## src/rtl/seg7_scan_ctrl.sv

```systemverilog
// Time-multiplexed NDIG-digit 7-segment scan controller with a prescaler tick, a blank slot between digits and a double-buffered value.
// Optional build macro LEADING_ZERO_BLANK_EN keeps leading-zero digits dark.
module seg7_scan_ctrl #(
  parameter int unsigned DIV_BITS   = 17,
  parameter int unsigned NDIG       = 4,
  parameter int unsigned SHOW_TICKS = 3
) (
  input  logic              clk,
  input  logic              clr,
  input  logic              load,
  input  logic [4*NDIG-1:0] bcd_in,
  input  logic [NDIG-1:0]   dp_in,
  output logic [NDIG-1:0]   an,
  output logic [6:0]        seg,
  output logic              dp,
  output logic              frame_done
);

  localparam int unsigned IW = $clog2(NDIG);

  // ST_INIT is the post-reset blank slot; unlike ST_BLANK it leads to digit 0 without ending a frame.
  typedef enum logic [1:0] {ST_INIT, ST_SHOW, ST_BLANK} state_e;

  state_e              state_q, state_d;
  logic [DIV_BITS-1:0] presc_q;
  logic [IW-1:0]       idx_q, idx_d;
  logic [3:0]          tcnt_q, tcnt_d;
  logic [4*NDIG-1:0]   sh_bcd_q, sh_bcd_d, act_bcd_q, act_bcd_d;
  logic [NDIG-1:0]     sh_dp_q, sh_dp_d, act_dp_q, act_dp_d;
  logic                pend_q, pend_d;
  logic [NDIG-1:0]     an_q, an_d;
  logic [6:0]          seg_q, seg_d;
  logic                dp_q, dp_d;
  logic                fd_q, fd_d;
  logic                tick, wrap;

  assign tick = &presc_q;

  function automatic logic [6:0] dec7(input logic [3:0] v);
    case (v)
      4'd0:    dec7 = 7'h40;
      4'd1:    dec7 = 7'h79;
      4'd2:    dec7 = 7'h24;
      4'd3:    dec7 = 7'h30;
      4'd4:    dec7 = 7'h19;
      4'd5:    dec7 = 7'h12;
      4'd6:    dec7 = 7'h02;
      4'd7:    dec7 = 7'h78;
      4'd8:    dec7 = 7'h00;
      4'd9:    dec7 = 7'h10;
      default: dec7 = 7'h3F;
    endcase
  endfunction

  always_comb begin
    state_d = state_q;
    idx_d   = idx_q;
    tcnt_d  = tcnt_q;
    wrap    = 1'b0;
    fd_d    = 1'b0;
    if (tick) begin
      case (state_q)
        ST_INIT: begin
          state_d = ST_SHOW;
          idx_d   = '0;
          tcnt_d  = '0;
        end
        ST_SHOW: begin
          if (tcnt_q == 4'(SHOW_TICKS - 1)) begin
            state_d = ST_BLANK;
            tcnt_d  = '0;
          end else begin
            tcnt_d = tcnt_q + 4'd1;
          end
        end
        default: begin
          state_d = ST_SHOW;
          if (idx_q == IW'(NDIG - 1)) begin
            idx_d = '0;
            wrap  = 1'b1;
            fd_d  = 1'b1;
          end else begin
            idx_d = idx_q + 1'b1;
          end
        end
      endcase
    end
  end

  // A load on the wrap edge or in the frame_done cycle bypasses the shadow so the new frame shows it at once.
  always_comb begin
    sh_bcd_d  = sh_bcd_q;
    sh_dp_d   = sh_dp_q;
    act_bcd_d = act_bcd_q;
    act_dp_d  = act_dp_q;
    pend_d    = pend_q;
    if (wrap && pend_q) begin
      act_bcd_d = sh_bcd_q;
      act_dp_d  = sh_dp_q;
      pend_d    = 1'b0;
    end
    if (load) begin
      sh_bcd_d = bcd_in;
      sh_dp_d  = dp_in;
      if (wrap || fd_q) begin
        act_bcd_d = bcd_in;
        act_dp_d  = dp_in;
        pend_d    = 1'b0;
      end else begin
        pend_d = 1'b1;
      end
    end
  end

`ifdef LEADING_ZERO_BLANK_EN
  logic [NDIG-1:0] lz;

  always_comb begin
    lz = '0;
    lz[NDIG-1] = (act_bcd_d[4*NDIG-1 -: 4] == 4'd0);
    for (int unsigned k = 1; k < NDIG; k++) begin
      lz[NDIG-1-k] = lz[NDIG-k] & (act_bcd_d[4*(NDIG-1-k) +: 4] == 4'd0);
    end
  end
`endif

  always_comb begin
    an_d  = '1;
    seg_d = 7'h7F;
    dp_d  = 1'b1;
    if (state_d == ST_SHOW) begin
      seg_d        = dec7(act_bcd_d[{idx_d, 2'b00} +: 4]);
      dp_d         = ~act_dp_d[idx_d];
      an_d[idx_d]  = 1'b0;
`ifdef LEADING_ZERO_BLANK_EN
      if ((idx_d != '0) && lz[idx_d] && !act_dp_d[idx_d]) an_d = '1;
`endif
    end
  end

  always_ff @(posedge clk) begin
    if (clr) begin
      presc_q   <= '0;
      state_q   <= ST_INIT;
      idx_q     <= '0;
      tcnt_q    <= '0;
      sh_bcd_q  <= '0;
      sh_dp_q   <= '0;
      act_bcd_q <= '0;
      act_dp_q  <= '0;
      pend_q    <= 1'b0;
      an_q      <= '1;
      seg_q     <= 7'h7F;
      dp_q      <= 1'b1;
      fd_q      <= 1'b0;
    end else begin
      presc_q   <= presc_q + 1'b1;
      state_q   <= state_d;
      idx_q     <= idx_d;
      tcnt_q    <= tcnt_d;
      sh_bcd_q  <= sh_bcd_d;
      sh_dp_q   <= sh_dp_d;
      act_bcd_q <= act_bcd_d;
      act_dp_q  <= act_dp_d;
      pend_q    <= pend_d;
      an_q      <= an_d;
      seg_q     <= seg_d;
      dp_q      <= dp_d;
      fd_q      <= fd_d;
    end
  end

  assign an         = an_q;
  assign seg        = seg_q;
  assign dp         = dp_q;
  assign frame_done = fd_q;

endmodule
```

## config.mk

```make
export PLATFORM = asap7
export DESIGN_NAME = seg7_scan_ctrl
export DESIGN_NICKNAME = d
export VERILOG_FILES = /design/src/rtl/seg7_scan_ctrl.sv
export SDC_FILE = /design/constraint.sdc
export NUM_CORES = 1
export LEC_CHECK = 0
export ABC_CLOCK_PERIOD_IN_PS = 875
export BUFFER_PORTS_ARGS = -buffer_cell BUFx2_ASAP7_75t_R
export CAP_MARGIN = 20
export CELL_PAD_IN_SITES_DETAIL_PLACEMENT = 1
export CELL_PAD_IN_SITES_GLOBAL_PLACEMENT = 1
export CORE_MARGIN = 0.75
export CORE_UTILIZATION = 52
export CORNER = TC
export DETAILED_ROUTE_END_ITERATION = 10
export PLACE_DENSITY_LB_ADDON = 0.1
export SLEW_MARGIN = 10
export SYNTH_ARGS = -nofsm -noshare
export SYNTH_HDL_FRONTEND = slang
export SYNTH_SLANG_ARGS = --single-unit
```

## constraint.sdc

```tcl
# times in ps, capacitances in fF
create_clock -name clk -period 875 [get_ports clk]
set_clock_uncertainty 15 [all_clocks]
set_input_delay 43.75 -clock clk [delete_from_list [all_inputs] [get_ports clk]]
set_output_delay 43.75 -clock clk [all_outputs]
set_load 1 [all_outputs]
```

# After elaboration in Yosys (flattened, before gate mapping)
# Memory sizes are Yosys's and may differ from the RTL's. A register that Yosys moved wholly into a read port is not among the register bits.
# Index checks and enable logic that the tools add are counted.
[classes]
addsub = 3
n_reduce_logical = 10
n_eq_ne = 4
magnitude_cmp = 2
bitwise = 3
mux = 24
shifts = 1
[op_table]
columns = ["op", "n"]
rows = [
  ["two-way mux 16 bit", 3],
  ["AND reduction 18 bit", 1],
  ["adder 17 x 1 -> 17 bit (second input constant)", 1],
  ["AND reduction 17 bit", 1],
  ["two-way mux 4 bit", 4],
  ["indexed part select 16 x 5 -> 4 bit", 1],
  ["two-way mux 2 bit", 5],
  ["two-way mux 1 bit", 8],
  ["case mux 4 bit (2 select lines)", 1],
  ["adder 4 x 1 -> 4 bit (second input constant)", 1],
  ["equality test 2 x 1 -> 1 bit (second input constant)", 2],
  ["equality test 4 x 2 -> 1 bit (second input constant)", 1],
  ["NOT 4 bit", 1],
  ["case mux 2 bit (2 select lines)", 1],
  ["nonzero test 2 bit", 2],
  ["OR reduction 2 bit", 2],
  ["< comparator 2 x 3 -> 1 bit (second input constant)", 1],
  ["adder 2 x 1 -> 2 bit (second input constant)", 1],
  ["binary-select mux 1 bit (select 2 bit)", 1],
  ["demux 1 bit (select 2 bit)", 1],
  ["equality test 2 bit (second input constant)", 1],
  ["greater-or-equal comparator 2 x 1 -> 1 bit (second input constant)", 1],
  ["logical AND 1 bit", 2],
  ["logical NOT 2 bit", 1],
  ["2 further kinds", 3],
]
[word_totals]
ff_bits = 72
memories = 1
out_inout_bits = 13
mem_bits_ro = 112
word_cells = 60
[memory_table]
columns = ["memory", "words", "word_bits", "read_ports", "rd_ports_with_merged_regs", "wr", "line", "source"]
rows = [
  ["(no name shown)", 16, 7, 1, 1, 0, "40", "case (v)"],
]

# Logic depth before layout (Yosys ltp)
# Gate-level depths: netlist of the first run.
[depth]
ltp_word = 11
depth_mapped = 13
depth_no_buf = 9

# Worst setup path after synthesis of the first run
# Ideal clock, no wire load.
[synth_timing]
path_type = "flip-flop to flip-flop"
startpoint = "register presc_q[0]"
endpoint = "register seg_q[3] (netlist: seg[3])"
slack_ps = 415.0
period_less_slack_ps = 460.0
required_ps = 853.1
setup_time_ps = 6.9
arrival_ps = 438.1
n_path_buf = 1
stages_incl_launch_ff = 11
path_cell_list = "DFFHQNx1 -> OR5x1 -> OR4x2 -> OAI21x1 -> BUFx6f -> AND3x1 -> AOI211x1 -> OR4x2 -> OR2x6 -> AND2x4 -> OR4x1"
[synth_between]
elab_chain_len = 7
[synth_lines]
columns = ["item", "line", "source"]
rows = [
  ["start, declared", "25", "logic [DIV_BITS-1:0] presc_q;"],
  ["start signal, assigned", "157", "presc_q <= presc_q + 1'b1;"],
  ["AND reduction 17 bit *", "37", "assign tick = &presc_q;"],
  ["two-way mux 1 bit", "61", "if (tick) begin"],
  ["logical AND 1 bit", "97", "if (wrap && pend_q) begin"],
  ["two-way mux 16 bit", "97", ""],
  ["two-way mux 16 bit", "105", "if (wrap || fd_q) begin"],
  ["two-way mux 16 bit", "102", "if (load) begin"],
  ["indexed part select 16 x 5 -> 4 bit", "132", "seg_d = dec7(act_bcd_d[{idx_d, 2'b00} +: 4]);"],
  ["end, declared", "32", "logic [6:0] seg_q, seg_d;"],
]
# Every way passes the cells marked *; elsewhere a longest branch is shown, timed or not.
# A chain may end at the register's enable or synchronous reset.

# Final worst setup path of the first run
# Ends and elaborated chain as after synthesis.

==> results of run 1 <==
[critical path: cells and delay by family, from the launching register on]
family / cells / cell delay, ps
AND/OR/NAND/NOR: 7 / 416
AO/OA/AOI/OAI: 2 / 121
flip-flops: 1 / 78
[synth_stat cells, types with 2 or more instances]
library cell,instances
BUFx6f,4
AOI21x1,15
AND3x1,25
DFFHQNx1,79
NOR2x1,11
OR5x1,2
INVx1,44
OA211x2,25
XOR2x2,2
OA22x2,3
BUFx3,2
AO221x1,6
OR4x2,2
AO21x1,33
OA21x2,22
AND2x2,9
NAND2x1,44
OR3x1,16
AOI211x1,23
BUFx2,24
AND4x1,2
OR2x2,14
OAI21x1,11
OR4x1,14
[timing repair]
| action | 4_1_cts | 5_1_grt |
|---|---|---|
| setup buffers | 0 | 0 |
| hold buffers | 24 | 13 |
| hold endpoints to repair | 27 | 13 |
[path summary, 6_finish.rpt]
path                                   end  slack [ps]  cells after the start                   start
hold reg to reg     presc_q[11]$_SDFF_PP0_          53                      2  presc_q[11]$_SDFF_PP0_
hold / removal    sh_bcd_q[7]$_SDFFE_PP0P_           6                      3               bcd_in[7]
setup / recovery         seg[3]$_SDFF_PP1_         225                      9   presc_q[0]$_SDFF_PP0_
setup reg to reg         seg[3]$_SDFF_PP1_         225                      9   presc_q[0]$_SDFF_PP0_
[cells by family (layout without fill, tap and decap cells)]
logic type / count (synthesis) / after routing
AOI/OAI and AO/OA: 140 / 140
DFF: 79 / 79
xor gates and xnor gates: 4 / 4
and+or+nand+nor: 145 / 145
buffers and inverters: 74 / 133
[cell type report]
cell class / count / share of cell area, %
Multi-Input combinational cell: 289 / 47.6
Sequential cell: 79 / 35.5
Timing Repair Buffer: 73 / 8.22
Tap cell: 78 / 3.50
Inverter: 44 / 2.97
Clock buffer: 14 / 1.98
Clock inverter: 2 / 0.225
[stage by stage]
stage          std cells  cell area (um^2)  hold WS (ps)  total power [uW]
2_1_floorplan        442              58.4          37.2               123
3_3_place_gp         526              60.8          53.5               125
3_5_place_dp         526              60.8          54.2               126
4_1_cts              566              63.9          2.03               184
5_1_grt              579              64.9         0.359               189
6_report             579              64.9          6.01               184
[state kept, by name (all words and copies together) (netlist names)]
signal      cells
act_bcd_q      16
act_dp_q        4
an              4
dp              1
frame_done      1
idx_q           2
pend_q          1
presc_q        17
seg             7
sh_bcd_q       16
sh_dp_q         4
state_q         2
tcnt_q          4
[placed cells by master (no fill, tap or decap), drive strengths merged, types with 3 or more instances in the layout]
| master | netlist | layout |
|---|---|---|
| BUF | 30 | 87 |
| DFFHQN | 79 | 79 |
| INV | 44 | 46 |
| NAND2 | 44 | 44 |
| AO21 | 33 | 33 |
| AND3 | 26 | 26 |
| OA211 | 25 | 25 |
| AOI211 | 23 | 23 |
| OA21 | 22 | 22 |
| OR3 | 16 | 16 |
| OR4 | 16 | 16 |
| AOI21 | 15 | 15 |
| OR2 | 15 | 15 |
| NOR2 | 12 | 12 |
| OAI21 | 11 | 11 |
| AND2 | 10 | 10 |
| AO221 | 6 | 6 |
| OA22 | 3 | 3 |
[metal layers]
metal  vias up  routed length (um)  global-route usage [%]
M1        1654                   -                       -
M2        2170                 449                    20.5
M3         148                 562                    19.2
M4          23                  62                    2.43
M5           0                  24                    3.05
M6           0                   0                       0
M7           -                   0                       0
[power groups by stage]
stage / Combinational, uW / Sequential [uW] / Clock (uW)
global placement: 10.4 / 115 / 0
detailed placement: 10.6 / 115 / 0
CTS: 12.3 / 110 / 61.2
global route: 14.0 / 110 / 64.4
floorplan: 8.07 / 115 / 0
finish: 13.3 / 110 / 60.6
==> metrics.txt, run 1 <==
dpl ws=238 ps; area of the die=146 um^2; Net count, final=519; area added between synthesis and finish=11.2%; Sink Count=79; Most used DFF post-synth=DFFHQNx1; post-synthesis compound-gate area fraction=28.8%; post-route setup slack=225 ps; CP Data Arrival Time=699 ps; Synth Warn #=1; final core utilization=58.2%; Cell Int Power=139 uW; share of cells above drive strength 1=34.3%; fin crit period=650 ps; CP max stage delay=112 ps; Global Route Usage Sum=9.29%; Syn Std Cell Area=58.4 um^2; grt ovf=0; status=complete, no violations; FF+latch count, synth=79; DRT iter0 DRCs=81; DR vias=3995; critical path fanouts, max=31; CTS clk-pin slew, worst paths=39 ps; share of total power in the clock network=32.9%; max frequency=1540 MHz; HP Class=primary input to flip-flop; final hold violation count=0; Avg Cell Area, Syn=0.132 um^2; Pre-antenna DRT Iters=3; leading area contributor after synthesis=DFFHQNx1; Root Driver=BUFx2; post-CTS resize count=0; Worst setup SP type=flip-flop; FF/Latch Area=23.0 um^2; initial core utilization=52.4%; largest net degree at the start of global routing=41; largest family of logic cells by synthesized area=compound AO/OA/AOI/OAI gates; Cell Chain, Critical Path=OR5x1 > OR4x2 > OAI21x1 > NAND2x1 > AOI211x1 > OR4x1 > OR2x6 > NOR2x1 > OR4x1; simple-gate area share of the yosys netlist=23.1%; DIE HEIGHT=12.1 um; Slew HR=16.4%; Vias/cell=6.90; CP Capture Type=flip-flop; Power Density=2840 nW/um^2; synthesized instance count=442; Slew Viols, Final=0; multi-input logic area=30.9 um^2; fill count=784; Flop pwr share=59.9%; GPL Wtd Cong=0.544; Core Region=111 um^2; DR WL/cell=1.90 um; HPWL after DPL=746 um; Psw=44.9 uW; FFs w/ async S/R, synth=0%; post-synthesis xor/xnor area fraction=1.12%; worst-skew pair later-pin latency=68 ps; CP max stage cell=NAND2x1; Comb pwr share=7.2%; worst slew pin tran=268 ps; switching share of power=24.4%; Final period util=74.3%; CTS Buf Count=9; total negative setup slack=0 ps; WL final=1100 um; Leak=0.0586 uW; RSZ-0062 raised after global routing=no; share of the synthesized area in the top cell type=39.5%; Syn Nets=465; critical path's most frequent cell=OR4x1; worst setup path category=flip-flop to flip-flop; port bufs=35; Finish-stage setup viols=0; maximum vdd drop=0.00104 V; sequential element share of the synthesized area=39.5%; IO Pins=36; Synth area leaders=DFFHQNx1 39%, AOI211x1 6.9%, NAND2x1 6.6%; diode count=0; vias in the first global route=3923; drt drc=0; CTS tree=done; Antenna Nets Post-Route=0; Netlist cell types=34; Chip Width=12.1 um; area share of fa/ha/maj cells after synthesis=0%; Required @ worst endpoint=924 ps; # rows=39; first-pass GRT wire length=1790 um; max cap viols=0; Max clock buf depth=2; H-tree levels=3
Note: power is estimated with default switching activity, not from simulation.
==> inputs of run 2 (changes only) <==
--- a/config.mk
+++ b/config.mk
@@ -5,13 +5,13 @@
 export SDC_FILE = /design/constraint.sdc
 export NUM_CORES = 1
 export LEC_CHECK = 0
-export ABC_CLOCK_PERIOD_IN_PS = 875
+export ABC_CLOCK_PERIOD_IN_PS = 570
 export BUFFER_PORTS_ARGS = -buffer_cell BUFx2_ASAP7_75t_R
 export CAP_MARGIN = 20
 export CELL_PAD_IN_SITES_DETAIL_PLACEMENT = 1
 export CELL_PAD_IN_SITES_GLOBAL_PLACEMENT = 1
 export CORE_MARGIN = 0.75
-export CORE_UTILIZATION = 52
+export CORE_UTILIZATION = 43
 export CORNER = TC
 export DETAILED_ROUTE_END_ITERATION = 10
 export PLACE_DENSITY_LB_ADDON = 0.1
==> constraint.sdc (replaced) <==
# times in ps, capacitances in fF
create_clock -name clk -period 570 [get_ports clk]
set_clock_uncertainty 15 [all_clocks]
set_input_delay 28.5 -clock clk [delete_from_list [all_inputs] [get_ports clk]]
set_output_delay 28.5 -clock clk [all_outputs]
set_load 1 [all_outputs]
==> metrics.txt, run 2 (synthesized netlist as in run 1, its figures left out) <==
area of the die=173 um^2; initial core utilization=44.3%; Antenna Nets Post-Route=0; Finish-stage setup viols=0; Slew Viols, Final=0; vias in the first global route=4053; GPL Wtd Cong=0.530; Global Route Usage Sum=8.68%; max frequency=1860 MHz; DIE HEIGHT=13.2 um; CTS tree=done; most frequent cells in the layout=79 x DFFHQNx1, 77 x BUFx2, 44 x INVx1, 44 x NAND2x1, 33 x AO21x1; DR WL/cell=1.94 um; max reg flops=17; Final period util=94.1%; fill count=910; Hold-fix buffers, CTS=40; Max clock buf depth=2; Core Region=132 um^2; RSZ-0062 raised after global routing=no; port bufs=35; FF/Latch Area=23.0 um^2; post-CTS setup buffers=0; worst slew pin tran=204 ps; Power Density=4590 nW/um^2; diode count=0; fin crit period=537 ps; Psw=69.7 uW; final hold violation count=0; multi-input logic area=30.9 um^2; Vias/cell=6.85; Chip Width=13.2 um; CTS Buf Count=9; HPWL after DPL=776 um; final core utilization=50.4%; H-tree levels=3; largest registers=presc_q x17, act_bcd_q x16, sh_bcd_q x16; DR vias=4075; HP Class=primary input to flip-flop; drt drc=0; worst-skew pair later-pin latency=66 ps; area added between synthesis and finish=13.8%; share of cells above drive strength 1=35.6%; Design Power=305 uW; status=complete, no violations; commonest non-fill, non-tap cell in the layout=DFFHQNx1; post-CTS resize count=0; Required @ worst endpoint=615 ps; M4 Use GR=1.96%; CTS clk-pin slew, worst paths=24 ps; # rows=42; Leak=0.0611 uW; Root Driver=BUFx4; first-pass GRT wire length=1940 um; M3 GRT Util=16.9%; grt ovf=0; CP Data Arrival Time=581 ps; Slew HR=36.4%; IO Pins=36; Net count, final=529; Sink Count=79; Pre-antenna DRT Iters=4; maximum vdd drop=0.00134 V; share of total power in the clock network=37.5%; Cell Int Power=235 uW; WL final=1150 um; total negative setup slack=0 ps; Comb pwr share=6.8%; Largest Register=presc_q; critical path fanouts, max=30; M2 usage=20.3%; switching share of power=22.9%; Worst setup SP type=flip-flop; Flop pwr share=55.6%; worst setup path category=flip-flop to flip-flop; largest net degree at the start of global routing=39; max cap viols=0; CP Capture Type=flip-flop; DRT iter0 DRCs=119; busiest grt layer=M2
[run 2: power by group through the flow]
stage	registers, uW	clock network [uW]	logic (uW)
after floorplan	176	0	12.4
after global placement	176	0	16.2
after detailed placement	176	0	16.4
after CTS	170	116	21.0
after global routing	170	122	22.2
final	170	114	20.9
[run 2: per-stage QoR]
step	cells	hold slack [ps]	setup slack (ps)	cell area (um^2)
4_1_cts	595	4.60	34.0	66.4
5_1_grt	595	3.92	9.57	66.4
2_1_floorplan	442	21.9	110	58.4
6_report	595	6.88	33.4	66.4
3_3_place_gp	539	43.0	51.1	61.6
3_5_place_dp	539	44.2	40.6	61.6
[run 2: final timing paths]
path / start / endpoint / slack [ps] / cells past startpoint
worst min register to register: presc_q[11]$_SDFF_PP0_ / presc_q[11]$_SDFF_PP0_ / 54 / 2
worst max register to register: presc_q[0]$_SDFF_PP0_ / seg[3]$_SDFF_PP1_ / 33 / 10
worst max-delay path: presc_q[0]$_SDFF_PP0_ / seg[3]$_SDFF_PP1_ / 33 / 10
worst min-delay path: bcd_in[9] / act_bcd_q[9]$_SDFF_PP0_ / 7 / 5
[run 2: area by class of cell]
type | count | share of cell area [%]
Clock buffer | 15 | 2.70
Clock inverter | 1 | 0.110
Inverter | 44 | 2.90
Multi-Input combinational cell | 289 | 46.5
Sequential cell | 79 | 34.7
Tap cell | 84 | 3.69
Timing Repair Buffer | 83 | 9.38
[run 2: worst max-delay path, stage by stage, from the launching register on]
cell and delay (ps):
DFFHQNx1 73, OR5x1 62, OR4x2 55, BUFx6f 34, NOR2x2 50, AO21x1 38, AOI211x1 20, OR4x1 74
XNOR2x1 39, AND2x2 25, OR4x1 37
[run 2: per-layer routing]
metal  vias up  routed length, um
M1        1675                  -
M2        2247                509
M3         124                553
M4          27                 59
M5           2                 29
M6           0                  0
M7           -                  0
==> inputs of run 3 (changes only) <==
==> constraint.sdc (replaced) <==
# times in ps, capacitances in fF
create_clock -name clk -period 570 [get_ports clk]
set_clock_uncertainty 15 [all_clocks]
set_input_delay 57 -clock clk [delete_from_list [all_inputs] [get_ports clk]]
set_output_delay 57 -clock clk [all_outputs]
set_load 1 [all_outputs]
==> metrics.txt, run 3 (synthesized netlist as in run 1, its figures left out) <==
status=complete, no violations; CP Data Arrival Time=586 ps; GPL Wtd Cong=0.536; maximum vdd drop=0.00183 V; fin crit period=542 ps; Comb pwr share=5.7%; Pre-antenna DRT Iters=3; CP max stage delay=73 ps; commonest non-fill, non-tap cell in the layout=DFFHQNx1; initial core utilization=44.3%; Required @ worst endpoint=615 ps; fill count=882; Sink Count=79; Finish-stage setup viols=0; DIE HEIGHT=13.2 um; port bufs=35; worst reg2reg startpoint=presc_q[1]$_SDFF_PP0_; DR vias=3962; first-pass GRT wire length=1860 um; HPWL after DPL=785 um; vias in the first global route=3873; diode count=0; Placed Cells=541; RSZ-0062 raised after global routing=no; share of cells above drive strength 1=31.0%; critical path fanouts, max=9; Root Driver=BUFx4; WL final=1140 um; Cell Chain, Critical Path=OR5x1 > OR4x2 > BUFx3 > OR4x1 > AOI22x1 > AOI211x1 > OR4x1 > XNOR2x1 > AND2x2 > OR4x1; final hold violation count=0; HP Class=primary input to flip-flop; CTS clk-pin slew, worst paths=25 ps; hold path depth=2; r2r worst-path depth=10; CTS tree=done; CTS Buf Count=9; Chip Width=13.2 um; total negative setup slack=0 ps; switching share of power=22.4%; DR WL/cell=2.02 um; Antenna Nets Post-Route=0; IO Pins=36; Cell Int Power=234 uW; hold_sp=bcd_in[2]; Non-Filler Instances=561; largest net degree at the start of global routing=41; area of the die=173 um^2; Final period util=95.0%; worst slew pin tran=166 ps; # rows=42; start point of the critical path=presc_q[1]$_SDFF_PP0_; max cap viols=0; share of total power in the clock network=38.2%; worst-skew pair later-pin latency=64 ps; Global Route Usage Sum=8.39%; post-CTS resize count=0; drt drc=0; Slew HR=48.0%; WHS=8.07 ps; DRT iter0 DRCs=86; CP Capture Type=flip-flop; largest registers=presc_q x17, act_bcd_q x16, sh_bcd_q x16; Vias/cell=7.06; Max clock buf depth=2; grt ovf=0; Flop pwr share=56.1%; Core Region=132 um^2; H-tree levels=3; worst setup path category=flip-flop to flip-flop; Slew Viols, Final=0; Psw=67.6 uW; Leak=0.0588 uW; critical path's most frequent cell=OR4x1; max reg flops=17; Worst setup SP type=flip-flop; max frequency=1850 MHz; most frequent cells in the layout=79 x DFFHQNx1, 44 x INVx1, 44 x NAND2x1; Largest Register=presc_q; area added between synthesis and finish=9.57%; Power Density=4720 nW/um^2; CP max stage cell=OR4x1; Net count, final=495
==> run 3: final timing paths <==
path	endpoint	slack, ps
hold / removal	sh_bcd_q[2]$_SDFFE_PP0P_	8
setup / recovery	seg[3]$_SDFF_PP1_	28
setup reg to reg	seg[3]$_SDFF_PP1_	28
hold reg to reg	presc_q[11]$_SDFF_PP0_	54
==> run 3: worst max-delay path, delay by kind of cell (launching register included) <==
kind            cells  cell delay, ps
compound gates      2              65
xor+xnor            1              39
simple gates        6             308
flops               1              70
buf+inv             1              33
==> run 3: cell type report <==
type	instances	area [um^2]	share of cell area, %
sequential	79	23.0	36.0
clock inverter	1	0.0729	0.114
clock buffer	15	1.85	2.90
multi-input combinational	289	30.9	48.3
timing repair buffer	49	3.72	5.81
tap	84	2.45	3.83
inverter	44	1.92	3.01
==> run 3: power by group through the flow <==
stage,clock network [uW],registers [uW],logic (uW)
after floorplan,0,176,12.4
after global placement,0,176,16.6
after detailed placement,0,176,16.7
after CTS,118,169,17.1
after global routing,123,169,18.1
final,115,169,17.1
==> run 3: per-layer routing <==
| layer | up-vias | track usage [%] | wire, um |
|---|---|---|---|
| M2 | 2211 | 19.8 | 519 |
| M1 | 1607 | - | - |
| M3 | 116 | 16.2 | 541 |
| M5 | 0 | 2.87 | 24 |
| M6 | 0 | 0 | 0 |
| M7 | - | 0 | 0 |
| M4 | 28 | 2.05 | 50 |
==> run 3: through the flow <==
stage | total power, uW | setup slack, ps | area, um^2 | utilization, %
CTS | 304 | 30.3 | 63.9 | 48.5
finish | 302 | 28.4 | 63.9 | 48.6
detailed placement | 193 | 37.2 | 61.7 | 46.9
global route | 311 | 13.2 | 63.9 | 48.6
floorplan | 188 | 110 | 58.4 | -
global placement | 193 | 46.1 | 61.7 | 46.9
==> run 3: repair_timing <==
action | CTS | global route
hold buffers | 3 | 1
endpoints found under the setup margin | 0 | 0
endpoints found under the hold margin | 3 | 1
setup buffers | 0 | 0
